===== config.mk =====
export PLATFORM = ihp-sg13g2
export DESIGN_NAME = cpu_sequencer
export DESIGN_NICKNAME = d
export VERILOG_FILES = /design/src/rtl/cpu_pkg.sv /design/src/rtl/cpu_sequencer.sv
export SDC_FILE = /design/constraint.sdc
export NUM_CORES = 1
export LEC_CHECK = 0
export BUFFER_PORTS_ARGS = -buffer_cell sg13g2_buf_2
export CORE_UTILIZATION = 25
export CTS_CLUSTER_SIZE = 8
export DETAILED_ROUTE_END_ITERATION = 10
export SYNTH_ARGS = -nofsm -noshare
export SYNTH_HDL_FRONTEND = slang
export SYNTH_SLANG_ARGS = --single-unit

===== constraint.sdc =====
create_clock -name clk -period 1.3 [get_ports clk]
set_input_delay 0.13 -clock clk [delete_from_list [all_inputs] [get_ports clk]]
set_output_delay 0.13 -clock clk [all_outputs]
set_load 0.01 [all_outputs]

===== src/rtl/cpu_pkg.sv =====
// Shared definitions for the multi-cycle sequencer: state encoding,
// default widths and the opcode field position.
package cpu_pkg;

  typedef enum logic [2:0] {
    S_IDLE      = 3'd0,
    S_FETCH     = 3'd1,
    S_DECODE    = 3'd2,
    S_EXECUTE   = 3'd3,
    S_WRITEBACK = 3'd4,
    S_HALTED    = 3'd5
  } seq_state_e;

  localparam int          PC_W_DEF        = 6;
  localparam int          CNT_W_DEF       = 16;
  localparam logic [5:0]  HALT_OPCODE_DEF = 6'h3F;

  localparam int OPC_HI = 31;
  localparam int OPC_LO = 26;

  function automatic logic is_halt(input logic [31:0] w, input logic [5:0] op);
    return w[OPC_HI:OPC_LO] == op;
  endfunction

endpackage


===== src/rtl/cpu_sequencer.sv =====
// Four-phase instruction sequencer: owns the PC, gates register-file writes
// to WRITEBACK, latches ALU flags and provides run / step / halt control.
module cpu_sequencer
  import cpu_pkg::*;
#(
  parameter int         PC_W        = PC_W_DEF,
  parameter logic [5:0] HALT_OPCODE = HALT_OPCODE_DEF,
  parameter int         CNT_W       = CNT_W_DEF
) (
  input  logic             clk,
  input  logic             rst,
  input  logic             run_en,
  input  logic             step_req,
  input  logic             halt_req,
  input  logic [31:0]      instr,
  input  logic             dec_regwrite,
  input  logic             alu_equal,
  input  logic             alu_carry,
  input  logic             alu_overflow,
  output logic [PC_W-1:0]  pc_out,
  output logic [31:0]      ir,
  output logic             rf_we,
  output logic [2:0]       flags,
  output logic             step_ack,
  output logic             halted,
  output logic [2:0]       state,
  output logic [CNT_W-1:0] retired
);

  seq_state_e       r_state;
  logic [PC_W-1:0]  r_pc;
  logic [31:0]      r_ir;
  logic [2:0]       r_flags;
  logic [CNT_W-1:0] r_retired;
  logic             r_step_mode;
  logic             r_step_ack;
  logic             r_halted;

  always_ff @(posedge clk or posedge rst) begin
    if (rst) begin
      r_state     <= S_IDLE;
      r_pc        <= '0;
      r_ir        <= '0;
      r_flags     <= '0;
      r_retired   <= '0;
      r_step_mode <= 1'b0;
      r_step_ack  <= 1'b0;
      r_halted    <= 1'b0;
    end else begin
      r_step_ack <= 1'b0;
      case (r_state)
        S_IDLE: begin
          // run_en takes priority over a coincident step request
          if (run_en) begin
            r_step_mode <= 1'b0;
            r_state     <= S_FETCH;
          end else if (step_req) begin
            r_step_mode <= 1'b1;
            r_state     <= S_FETCH;
          end
        end
        S_FETCH:   r_state <= S_DECODE;
        S_DECODE: begin
          r_ir <= instr;
          if (is_halt(instr, HALT_OPCODE)) begin
            r_state  <= S_HALTED;
            r_halted <= 1'b1;
          end else begin
            r_state  <= S_EXECUTE;
          end
        end
        S_EXECUTE: r_state <= S_WRITEBACK;
        S_WRITEBACK: begin
          r_flags   <= {alu_overflow, alu_carry, alu_equal};
          r_pc      <= r_pc + PC_W'(1);
          r_retired <= (&r_retired) ? r_retired : r_retired + CNT_W'(1);
          if (r_step_mode) begin
            r_step_ack <= 1'b1;
            r_state    <= S_IDLE;
          end else if (halt_req || !run_en) begin
            r_state    <= S_IDLE;
          end else begin
            r_state    <= S_FETCH;
          end
        end
        S_HALTED:  r_state <= S_HALTED;
        default:   r_state <= S_IDLE;
      endcase
    end
  end

  // Decoded from the live state so an async reset in WRITEBACK drops it at once
  assign rf_we    = (r_state == S_WRITEBACK) && dec_regwrite;
  assign pc_out   = r_pc;
  assign ir       = r_ir;
  assign flags    = r_flags;
  assign step_ack = r_step_ack;
  assign halted   = r_halted;
  assign state    = r_state;
  assign retired  = r_retired;

endmodule


Word-level counts from Yosys, hierarchy flattened
Index checks and enable logic that the tools add are counted.
{"block": "totals", "regBits": 63, "input_bits": 41, "output_inout_bits": 63}
{"block": "classes", "n_reduce_logical": 9, "n_eq_ne": 7, "bitwise_logic": 1, "n_addsub": 2, "n_mux": 10}
{"op": "one-hot mux 3 bit (6 select lines)", "n": 1}
{"op": "adder 16 x 1 -> 16 bit, second input constant", "n": 1}
{"op": "AND reduction 16 bit", "n": 1}
{"op": "2-to-1 mux 3 bit", "n": 3}
{"op": "adder 6 x 1 -> 6 bit, second input constant", "n": 1}
{"op": "equality test 3 x 2 -> 1 bit, second input constant", "n": 2}
{"op": "equality test 3 bit, second input constant", "n": 2}
{"op": "equality test 6 bit, second input constant", "n": 1}
{"op": "2-to-1 mux 1 bit", "n": 6}
{"op": "AND reduction 2 bit", "n": 3}
{"op": "equality test 3 x 1 -> 1 bit, second input constant", "n": 1}
{"op": "logical NOT 3 bit", "n": 1}
{"op": "inequality test 3 bit, second input constant", "n": 1}
{"op": "nonzero test 2 bit", "n": 1}
{"op": "logical AND 1 bit", "n": 1}
{"op": "logical NOT 1 bit", "n": 1}
{"op": "logical OR 1 bit", "n": 1}
{"op": "inverter 1 bit", "n": 1}

Depth between registers and ports, before layout
Gate-level depths: netlist of the first run.
{"block": "logic_depth", "ltp_word": 5, "ltp_mapped": 7, "mapped_depth_nobuf": 4}

Worst setup path before layout of the first run
No wires, ideal clock.
{"block": "synth_timing", "kind": "register to register", "startpoint": "reg r_retired[8] (netlist: retired[8])", "endpoint": "reg r_retired[14] (netlist: retired[14])", "path_buffers": 0, "arrival_time_ns": 0.950, "setup_ns": 0.119, "required_ns": 1.181, "slack_ns": 0.232, "stages_incl_launch_ff": 5, "path_cell_list": "dfrbpq_1 > nand4_1 > nor4_2 > nand4_1 > mux2_1"}
{"block": "synth_via", "elab_chain_len": 3, "elab_cells_between_ends": 4, "cone_classes": "add/sub (1); bitwise (1); reduce/logical (2)"}
{"item": "from (decl)", "line_no": "cpu_sequencer.sv:34", "source": "logic [CNT_W-1:0] r_retired;"}
{"item": "from (signal assigned)", "line_no": "cpu_sequencer.sv:76", "source": "r_retired <= (&r_retired) ? r_retired : r_retired + CNT_W'(1);"}
{"item": "branches (longest 3 deep; another with adder 16 x 1 -> 16 bit)"}
Parallel ways; which one is timed is not known.
A chain may end at the register's enable or synchronous reset.

Final worst setup path of the first run
{"block": "layout_timing", "startpoint": "reg r_state[1] (netlist: state[1])", "endpoint": "out rf_we"}
{"block": "layout_via", "elab_chain_len": 2}
{"item": "from (decl)", "line_no": "cpu_sequencer.sv:30", "source": "seq_state_e r_state;"}
{"item": "from (signal assigned)", "line_no": "cpu_sequencer.sv:41", "source": "r_state <= S_IDLE;"}
{"item": "from (signal assigned)", "line_no": "cpu_sequencer.sv:56", "source": "r_state <= S_FETCH;"}
{"item": "from (signal assigned)", "line_no": "cpu_sequencer.sv:59", "source": "r_state <= S_FETCH;"}
{"item": "equality test 3 bit", "line_no": "cpu_sequencer.sv:93", "source": "assign rf_we = (r_state == S_WRITEBACK) && dec_regwrite;"}
{"item": "logical AND 1 bit", "line_no": "cpu_sequencer.sv:93"}
{"item": "to (decl)", "line_no": "cpu_sequencer.sv:22", "source": "output logic rf_we,"}
Every way passes these cells.

==> impl_metrics.env, run 1 <==
export IMPL_vdd_ir_drop_worst_mv=4.93
export IMPL_synth_nets=243
export IMPL_slew_worst_pin_ns=0.315
export IMPL_clock_sinks=63
export IMPL_tritoncts_clock_tree="built"
export IMPL_starting_density_of_the_core_pct=25.6
export IMPL_multi_input_logic_area_um2=1590
export IMPL_finalWeightedCongestion=0.547
export IMPL_first_pass_grt_wire_length_um=16100
export IMPL_sequential_cell_area_um2=3090
export IMPL_slew_headroom_pct=87.4
export IMPL_grt_max_degree=17
export IMPL_wirelength_um=10700
export IMPL_power_density_nw_per_um2=1050
export IMPL_maxClockFrequency_mhz=829
export IMPL_hp_start="halt_req"
export IMPL_design_core_area_um2=18800
export IMPL_worst_endpoint_arrival_ns=1.08
export IMPL_die_area_um2=30200
export IMPL_floorplan_die_height_um=174
export IMPL_post_synth_cell_area_avg_um2=23.9
export IMPL_routed_via_count=2060
export IMPL_grt_ovfl_total=0
export IMPL_synth_warnings=1
export IMPL_fanout_violations=1
export IMPL_drive_above_1_share_pct=34.6
export IMPL_fin_crit_ns=1.21
export IMPL_initial_antenna_violation_count=0
export IMPL_hold_end="state[0]"
export IMPL_combined_global_route_utilization_of_all_metal_layers_pct=4.89
export IMPL_rows=36
export IMPL_flop2flop_setup_slack_ns=0.12
export IMPL_firstDrtPassIters=4
export IMPL_netlist_area_um2=4820
export IMPL_hold_path_class="in -> reg"
export IMPL_design_portCount=104
export IMPL_cap_viol_max_count=0
export IMPL_postLayoutSetupSlackWorst_ns=0.0938
export IMPL_number_of_unique_standard_cell_types_used_by_synthesis=25
export IMPL_diodes=0
export IMPL_finalMaxSlewViolations=0
export IMPL_skew_ns=0.00316
export IMPL_timing_critical_path_fanout_max=7
export IMPL_fin_tns_setup_ns=0
export IMPL_area_growth_pct=42.6
export IMPL_setup_violations_final=0
export IMPL_r2r_cells=4
export IMPL_tritoncts_num_buffers=17
export IMPL_cts_root_to_sink_buffers=2
export IMPL_seq_area_frac_synth_pct=64.0
export IMPL_detailedRoute_firstIterationViolations=78
export IMPL_rsz_0062_raised_after_global_routing="no"
export IMPL_postRouteAntennaNets=0
export IMPL_fillCellCount=1177
export IMPL_startpoint_type_of_the_worst_setup_path="flip-flop"
export IMPL_remaining_drc_errors=0
export IMPL_hold_viol=0
export IMPL_dp_hpwl_um=8020
export IMPL_r2r_start="state[1]"
export IMPL_r2r_end="retired[10]"
export IMPL_clock_root_buffer="buf_4"
export IMPL_worst_hold_path_num_cells=4
export IMPL_finalCritPeriodShare_pct=92.8
export IMPL_place_ws_ns=0.0876
export IMPL_tapCellCount=0
export IMPL_wire_per_inst_um=28.2
export IMPL_post_synthesis_register_bit_count=63
export IMPL_timing_critical_path_to_type="output port"
export IMPL_worst_path_required_time_ns=1.17
export IMPL_timing_setup_critical_path_class="reg -> out"
export IMPL_die_w_um=174
export IMPL_port_buffers=103
export IMPL_ctsHtreeMaxLevel=4
export IMPL_status="complete, but fails checks"
export IMPL_layout_core_utilization_pct=36.6
export IMPL_synthesis_instances=202
export IMPL_nets=423
export IMPL_violations="fanout limit"
export IMPL_number_of_vias_per_cell_after_detailed_routing=5.41
export IMPL_clk_pin_slew_ns=0.03
export IMPL_number_of_global_route_vias_before_repair=2278
export IMPL_p_leak_nw=797
export IMPL_clkLatencyLatePin_ns=0.33
-- repair_timing --
| item | in CTS | in global routing |
|---|---|---|
| endpoints found under the setup margin | 1 | 9 |
| pin swaps | 1 | 2 |
| setup buffers | 1 | 3 |
| hold buffers | 37 | 0 |
| hold endpoints to repair | 36 | 0 |
| resized for setup | 2 | 2 |
-- worst max-delay path, stage by stage, from the launching register on --
cell and delay (ns):
dfrbpq_1 0.21, or2_2 0.17, nor2_2 0.08, buf_4 0.13, and2_1 0.09, buf_2 0.08
-- state kept, by name, indices dropped and copies added, names as in the netlist --
| name | cells |
|---|---|
| ir | 32 |
| retired | 16 |
| pc_out | 6 |
| flags | 3 |
| state | 3 |
| halted | 1 |
| r_step_mode | 1 |
| step_ack | 1 |
-- cell usage after synthesis, drive strengths merged --
cell type,number,share of area (%)
dfrbpq,63,64
nand2b,3,0.56
nand2,12,1.8
and3,1,0.26
or2,4,0.75
nand3b,1,0.26
nand4,7,1.6
and2,6,1.1
a21o,1,0.26
inv,5,0.56
nor3,4,0.75
nor2,10,1.7
nand3,3,0.56
nor4,6,1.6
o21ai,4,0.75
mux2,37,14
xor2,7,2.1
a21oi,12,2.3
buf,7,2.6
and4,2,0.60
xnor2,7,2.1
-- logic make-up (layout without fill, tap and decap cells) --
| family | Yosys count | count (layout) | synth area share [%] |
|---|---|---|---|
| buffers and inverters | 12 | 191 | 3.12 |
| xor gates and xnor gates | 14 | 14 | 4.21 |
| DFF | 63 | 63 | 64.0 |
| AOI/OAI and AO/OA | 17 | 17 | 3.27 |
| muxes | 37 | 37 | 13.9 |
| and+or+nand+nor | 59 | 59 | 11.5 |
-- how the worst max path moves through the flow --
stage / startpoint / to / slack [ns] / cells after the start
after global routing: state[0] / rf_we / 0.002 / 5
after global placement: retired[8] / retired[14] / 0.14 / 4
after CTS: state[0] / rf_we / 0.03 / 5
final: state[1] / rf_we / 0.09 / 5
after detailed placement: retired[8] / retired[14] / 0.09 / 4
after floorplan: retired[8] / retired[14] / 0.23 / 4
-- layout make-up --
| cell class | count | area share [%] |
|---|---|---|
| clock buffer | 17 | 5.69 |
| sequential | 63 | 44.8 |
| clock inverter | 1 | 0.0791 |
| timing repair buffer | 168 | 25.9 |
| multi-input combinational | 127 | 23.1 |
| inverter | 5 | 0.422 |
-- stage by stage --
stage | total power [mW] | hold WS, ns | area [um2] | std cells
floorplan | 4.96 | 0.202 | 4830 | 202
global placement | 5.69 | 0.272 | 5840 | 322
detailed placement | 5.73 | 0.270 | 5840 | 322
CTS | 7.32 | 0.0435 | 6850 | 378
global route | 7.60 | 0.0393 | 6880 | 381
finish | 7.25 | 0.0570 | 6880 | 381
-- cell usage in the layout, fill, tap and decap left out --
cell type	Yosys	routed
buf_2	1	107
dfrbpq_1	63	63
mux2_1	37	37
dlygate4sd3_1	0	37
buf_1	0	21
buf_8	3	17
nand2_1	12	12
a21oi_1	12	12
nor2_1	8	8
xor2_1	7	7
xnor2_1	7	7
nand4_1	7	7
and2_1	6	6
inv_1	5	5
nor4_1	5	5
o21ai_1	4	4
nor3_1	4	4
nand3_1	3	3
nand2b_1	3	3
or2_1	4	3
buf_4	3	3
nor2_2	2	2
and4_1	2	2
or2_2	0	1
and3_1	1	1
nand3b_1	1	1
nor4_2	1	1
a21o_1	1	1
inv_2	0	1
-- layer usage --
metal   vias to the layer above  global-route usage, %  wire (um)
Metal1                     1114                      -          -
Metal2                      936                   11.7       5740
Metal4                        0                      0         36
Metal5                        -                      0          0
Metal3                       10                   8.23       4970
-- power by group --
| group | total (mW) | switching (mW) | internal (mW) |
|---|---|---|---|
| Sequential | 3.92 | 0.281 | 3.64 |
| Clock | 1.46 | 0.536 | 0.927 |
| Combinational | 1.86 | 0.789 | 1.08 |
(Power assumes the default switching activity.)
==> run 2, diff against run 1 <==
- CELL_PAD_IN_SITES_DETAIL_PLACEMENT: not set -> 1
- CELL_PAD_IN_SITES_GLOBAL_PLACEMENT: not set -> 1
- CORE_ASPECT_RATIO: not set -> 0.5
- PLACE_DENSITY_LB_ADDON: not set -> 0.1
==> run 2 against run 1 <==
Against the previous run: the flow still finishes with violations (fanout limit); critical endpoint unchanged; via count fell by 6.0%; global-route usage fell by 0.12 points; non-clock buffer count fell by 33; final cell count fell by 8.7%; highest routed layer is now Metal3; largest cell class unchanged; register-to-register slack improved by 0.02 ns.
==> impl_metrics.env, run 2 (synthesis results as in run 1) <==
export IMPL_p_leak_nw=762
export IMPL_critPathSlowestCell="dfrbpq_1"
export IMPL_place_ws_ns=0.0888
export IMPL_cap_viol_max_count=0
export IMPL_finalMaxSlewViolations=0
export IMPL_vdd_ir_drop_worst_mv=9.38
export IMPL_hold_viol=0
export IMPL_worst_path_required_time_ns=1.17
export IMPL_grt_ovfl_total=0
export IMPL_first_pass_grt_wire_length_um=16200
export IMPL_dp_hpwl_um=8530
export IMPL_maxClockFrequency_mhz=830
export IMPL_number_of_global_route_vias_before_repair=2269
export IMPL_clock_root_buffer="buf_8"
export IMPL_die_w_um=231
export IMPL_finalWeightedCongestion=0.506
export IMPL_grt_max_degree=17
export IMPL_flop2flop_setup_slack_ns=0.14
export IMPL_rows=25
export IMPL_r2r_cells=6
export IMPL_clk_pin_slew_ns=0.03
export IMPL_postRouteAntennaNets=0
export IMPL_starting_density_of_the_core_pct=26.1
export IMPL_fillCellCount=1245
export IMPL_startpoint_type_of_the_worst_setup_path="flip-flop"
export IMPL_finalCritPeriodShare_pct=92.7
export IMPL_nets=390
export IMPL_slew_headroom_pct=86.1
export IMPL_routed_via_count=1937
export IMPL_clkLatencyLatePin_ns=0.29
export IMPL_firstDrtPassIters=2
export IMPL_combined_global_route_utilization_of_all_metal_layers_pct=4.77
export IMPL_hold_worst_slack_ns=0.0298
export IMPL_timing_critical_path_fanout_max=6
export IMPL_floorplan_die_height_um=133
export IMPL_drive_above_1_share_pct=38.5
export IMPL_die_area_um2=30800
export IMPL_initial_antenna_violation_count=0
export IMPL_list_of_cells_traversed_by_the_critical_path="or2_2 > nor2_2 > buf_8 > and2_1 > buf_2"
export IMPL_fin_tns_setup_ns=0
export IMPL_layout_cells_most_common_list="107 x buf_2, 63 x dfrbpq_1, 37 x mux2_1, 17 x buf_1, 16 x buf_16"
export IMPL_hp_start="instr[20]"
export IMPL_largest_reg_flops=32
export IMPL_postLayoutSetupSlackWorst_ns=0.0954
export IMPL_clock_sinks=63
export IMPL_tritoncts_num_buffers=17
export IMPL_design_portCount=104
export IMPL_r2r_end="ir[15]"
export IMPL_timing_critical_path_slowest_cell_delay_ns=0.22
export IMPL_r2r_start="state[1]"
export IMPL_power_density_nw_per_um2=1220
export IMPL_fanout_violations=1
export IMPL_tritoncts_clock_tree="built"
export IMPL_wirelength_um=10800
export IMPL_worst_hold_path_num_cells=2
export IMPL_design_core_area_um2=18500
export IMPL_worst_endpoint_arrival_ns=1.07
export IMPL_skew_ns=0.00710
export IMPL_status="complete, but fails checks"
export IMPL_violations="fanout limit"
export IMPL_ctsHtreeMaxLevel=4
export IMPL_diodes=0
export IMPL_hold_end="ir[20]"
export IMPL_timing_setup_critical_path_class="reg -> out"
export IMPL_setup_violations_final=0
export IMPL_tapCellCount=0
export IMPL_port_buffers=103
export IMPL_cts_root_to_sink_buffers=2
export IMPL_number_of_vias_per_cell_after_detailed_routing=5.57
export IMPL_detailedRoute_firstIterationViolations=87
export IMPL_timing_critical_path_to_type="output port"
export IMPL_wire_per_inst_um=31.1
export IMPL_remaining_drc_errors=0
export IMPL_rsz_0062_raised_after_global_routing="yes"
export IMPL_layout_commonest_cell="buf_2"
export IMPL_slew_worst_pin_ns=0.349
export IMPL_fin_crit_ns=1.20
export IMPL_area_growth_pct=39.8
export IMPL_hold_path_class="in -> reg"
[run 2: changes by cell type in the layout (fill, tap and decap cells not counted)]
cell,delta
dlygate4sd3_1,-31
buf_16,+16
buf_8,-14
buf_1,-4
[run 2: final cells by class]
cell class                 count  area (um2)  share of cell area (%)
multi-input combinational    127        1590                    23.6
sequential                    63        3090                    45.8
inverter                       5        29.0                   0.431
clock inverter                 1        5.44                  0.0807
timing repair buffer         135        1280                    19.0
clock buffer                  17         749                    11.1
[run 2: worst max-delay path, delay by kind of cell, from the launching register on]
family                 cells  cell delay, ns
buffers and inverters      2            0.19
and+or+nand+nor            3            0.37
DFF                        1            0.22
[run 2: worst max path at each step]
| stage | startpoint | end | slack (ns) | cells past startpoint |
|---|---|---|---|---|
| floorplan | retired[8] | retired[14] | 0.23 | 4 |
| global placement | retired[8] | retired[12] | 0.11 | 4 |
| detailed placement | retired[8] | retired[12] | 0.09 | 4 |
| CTS | state[1] | rf_we | 0.01 | 5 |
| global route | state[1] | rf_we | -0.004 | 5 |
| finish | state[1] | rf_we | 0.1 | 5 |
[run 2: metal layers]
metal | vias up | wire (um) | part of all wire, % | track usage [%]
Metal5 | - | 0 | 0 | 0
Metal4 | 0 | 0 | 0 | 0
Metal3 | 0 | 4690 | 43 | 7.88
Metal2 | 890 | 6130 | 57 | 11.7
Metal1 | 1047 | - | - | -
[run 2: metrics by stage]
step,std cells,total power [mW],instance area [um2],utilization [%]
2_1_floorplan,202,4.96,4830,-
4_1_cts,345,8.35,6690,36.1
3_3_place_gp,320,5.72,5830,31.5
3_5_place_dp,320,5.75,5830,31.5
5_1_grt,348,8.64,6740,36.4
6_report,348,8.25,6740,36.4
[run 2: report_power, final]
part / internal [mW] / switching, mW / total [mW]
combinational: 1.00 / 0.782 / 1.78
clock: 1.84 / 0.697 / 2.54
sequential: 3.65 / 0.288 / 3.93
total: 6.49 / 1.77 / 8.25
[run 2: repair_timing]
item                                   4_1_cts  5_1_grt
cloned                                       0        0
gates resized for setup                      0        4
endpoints found under the hold margin        6        0
setup endpoints to repair                    1       13
hold buffers                                 6        0
setup buffers                                1        3
pin swaps                                    1        3
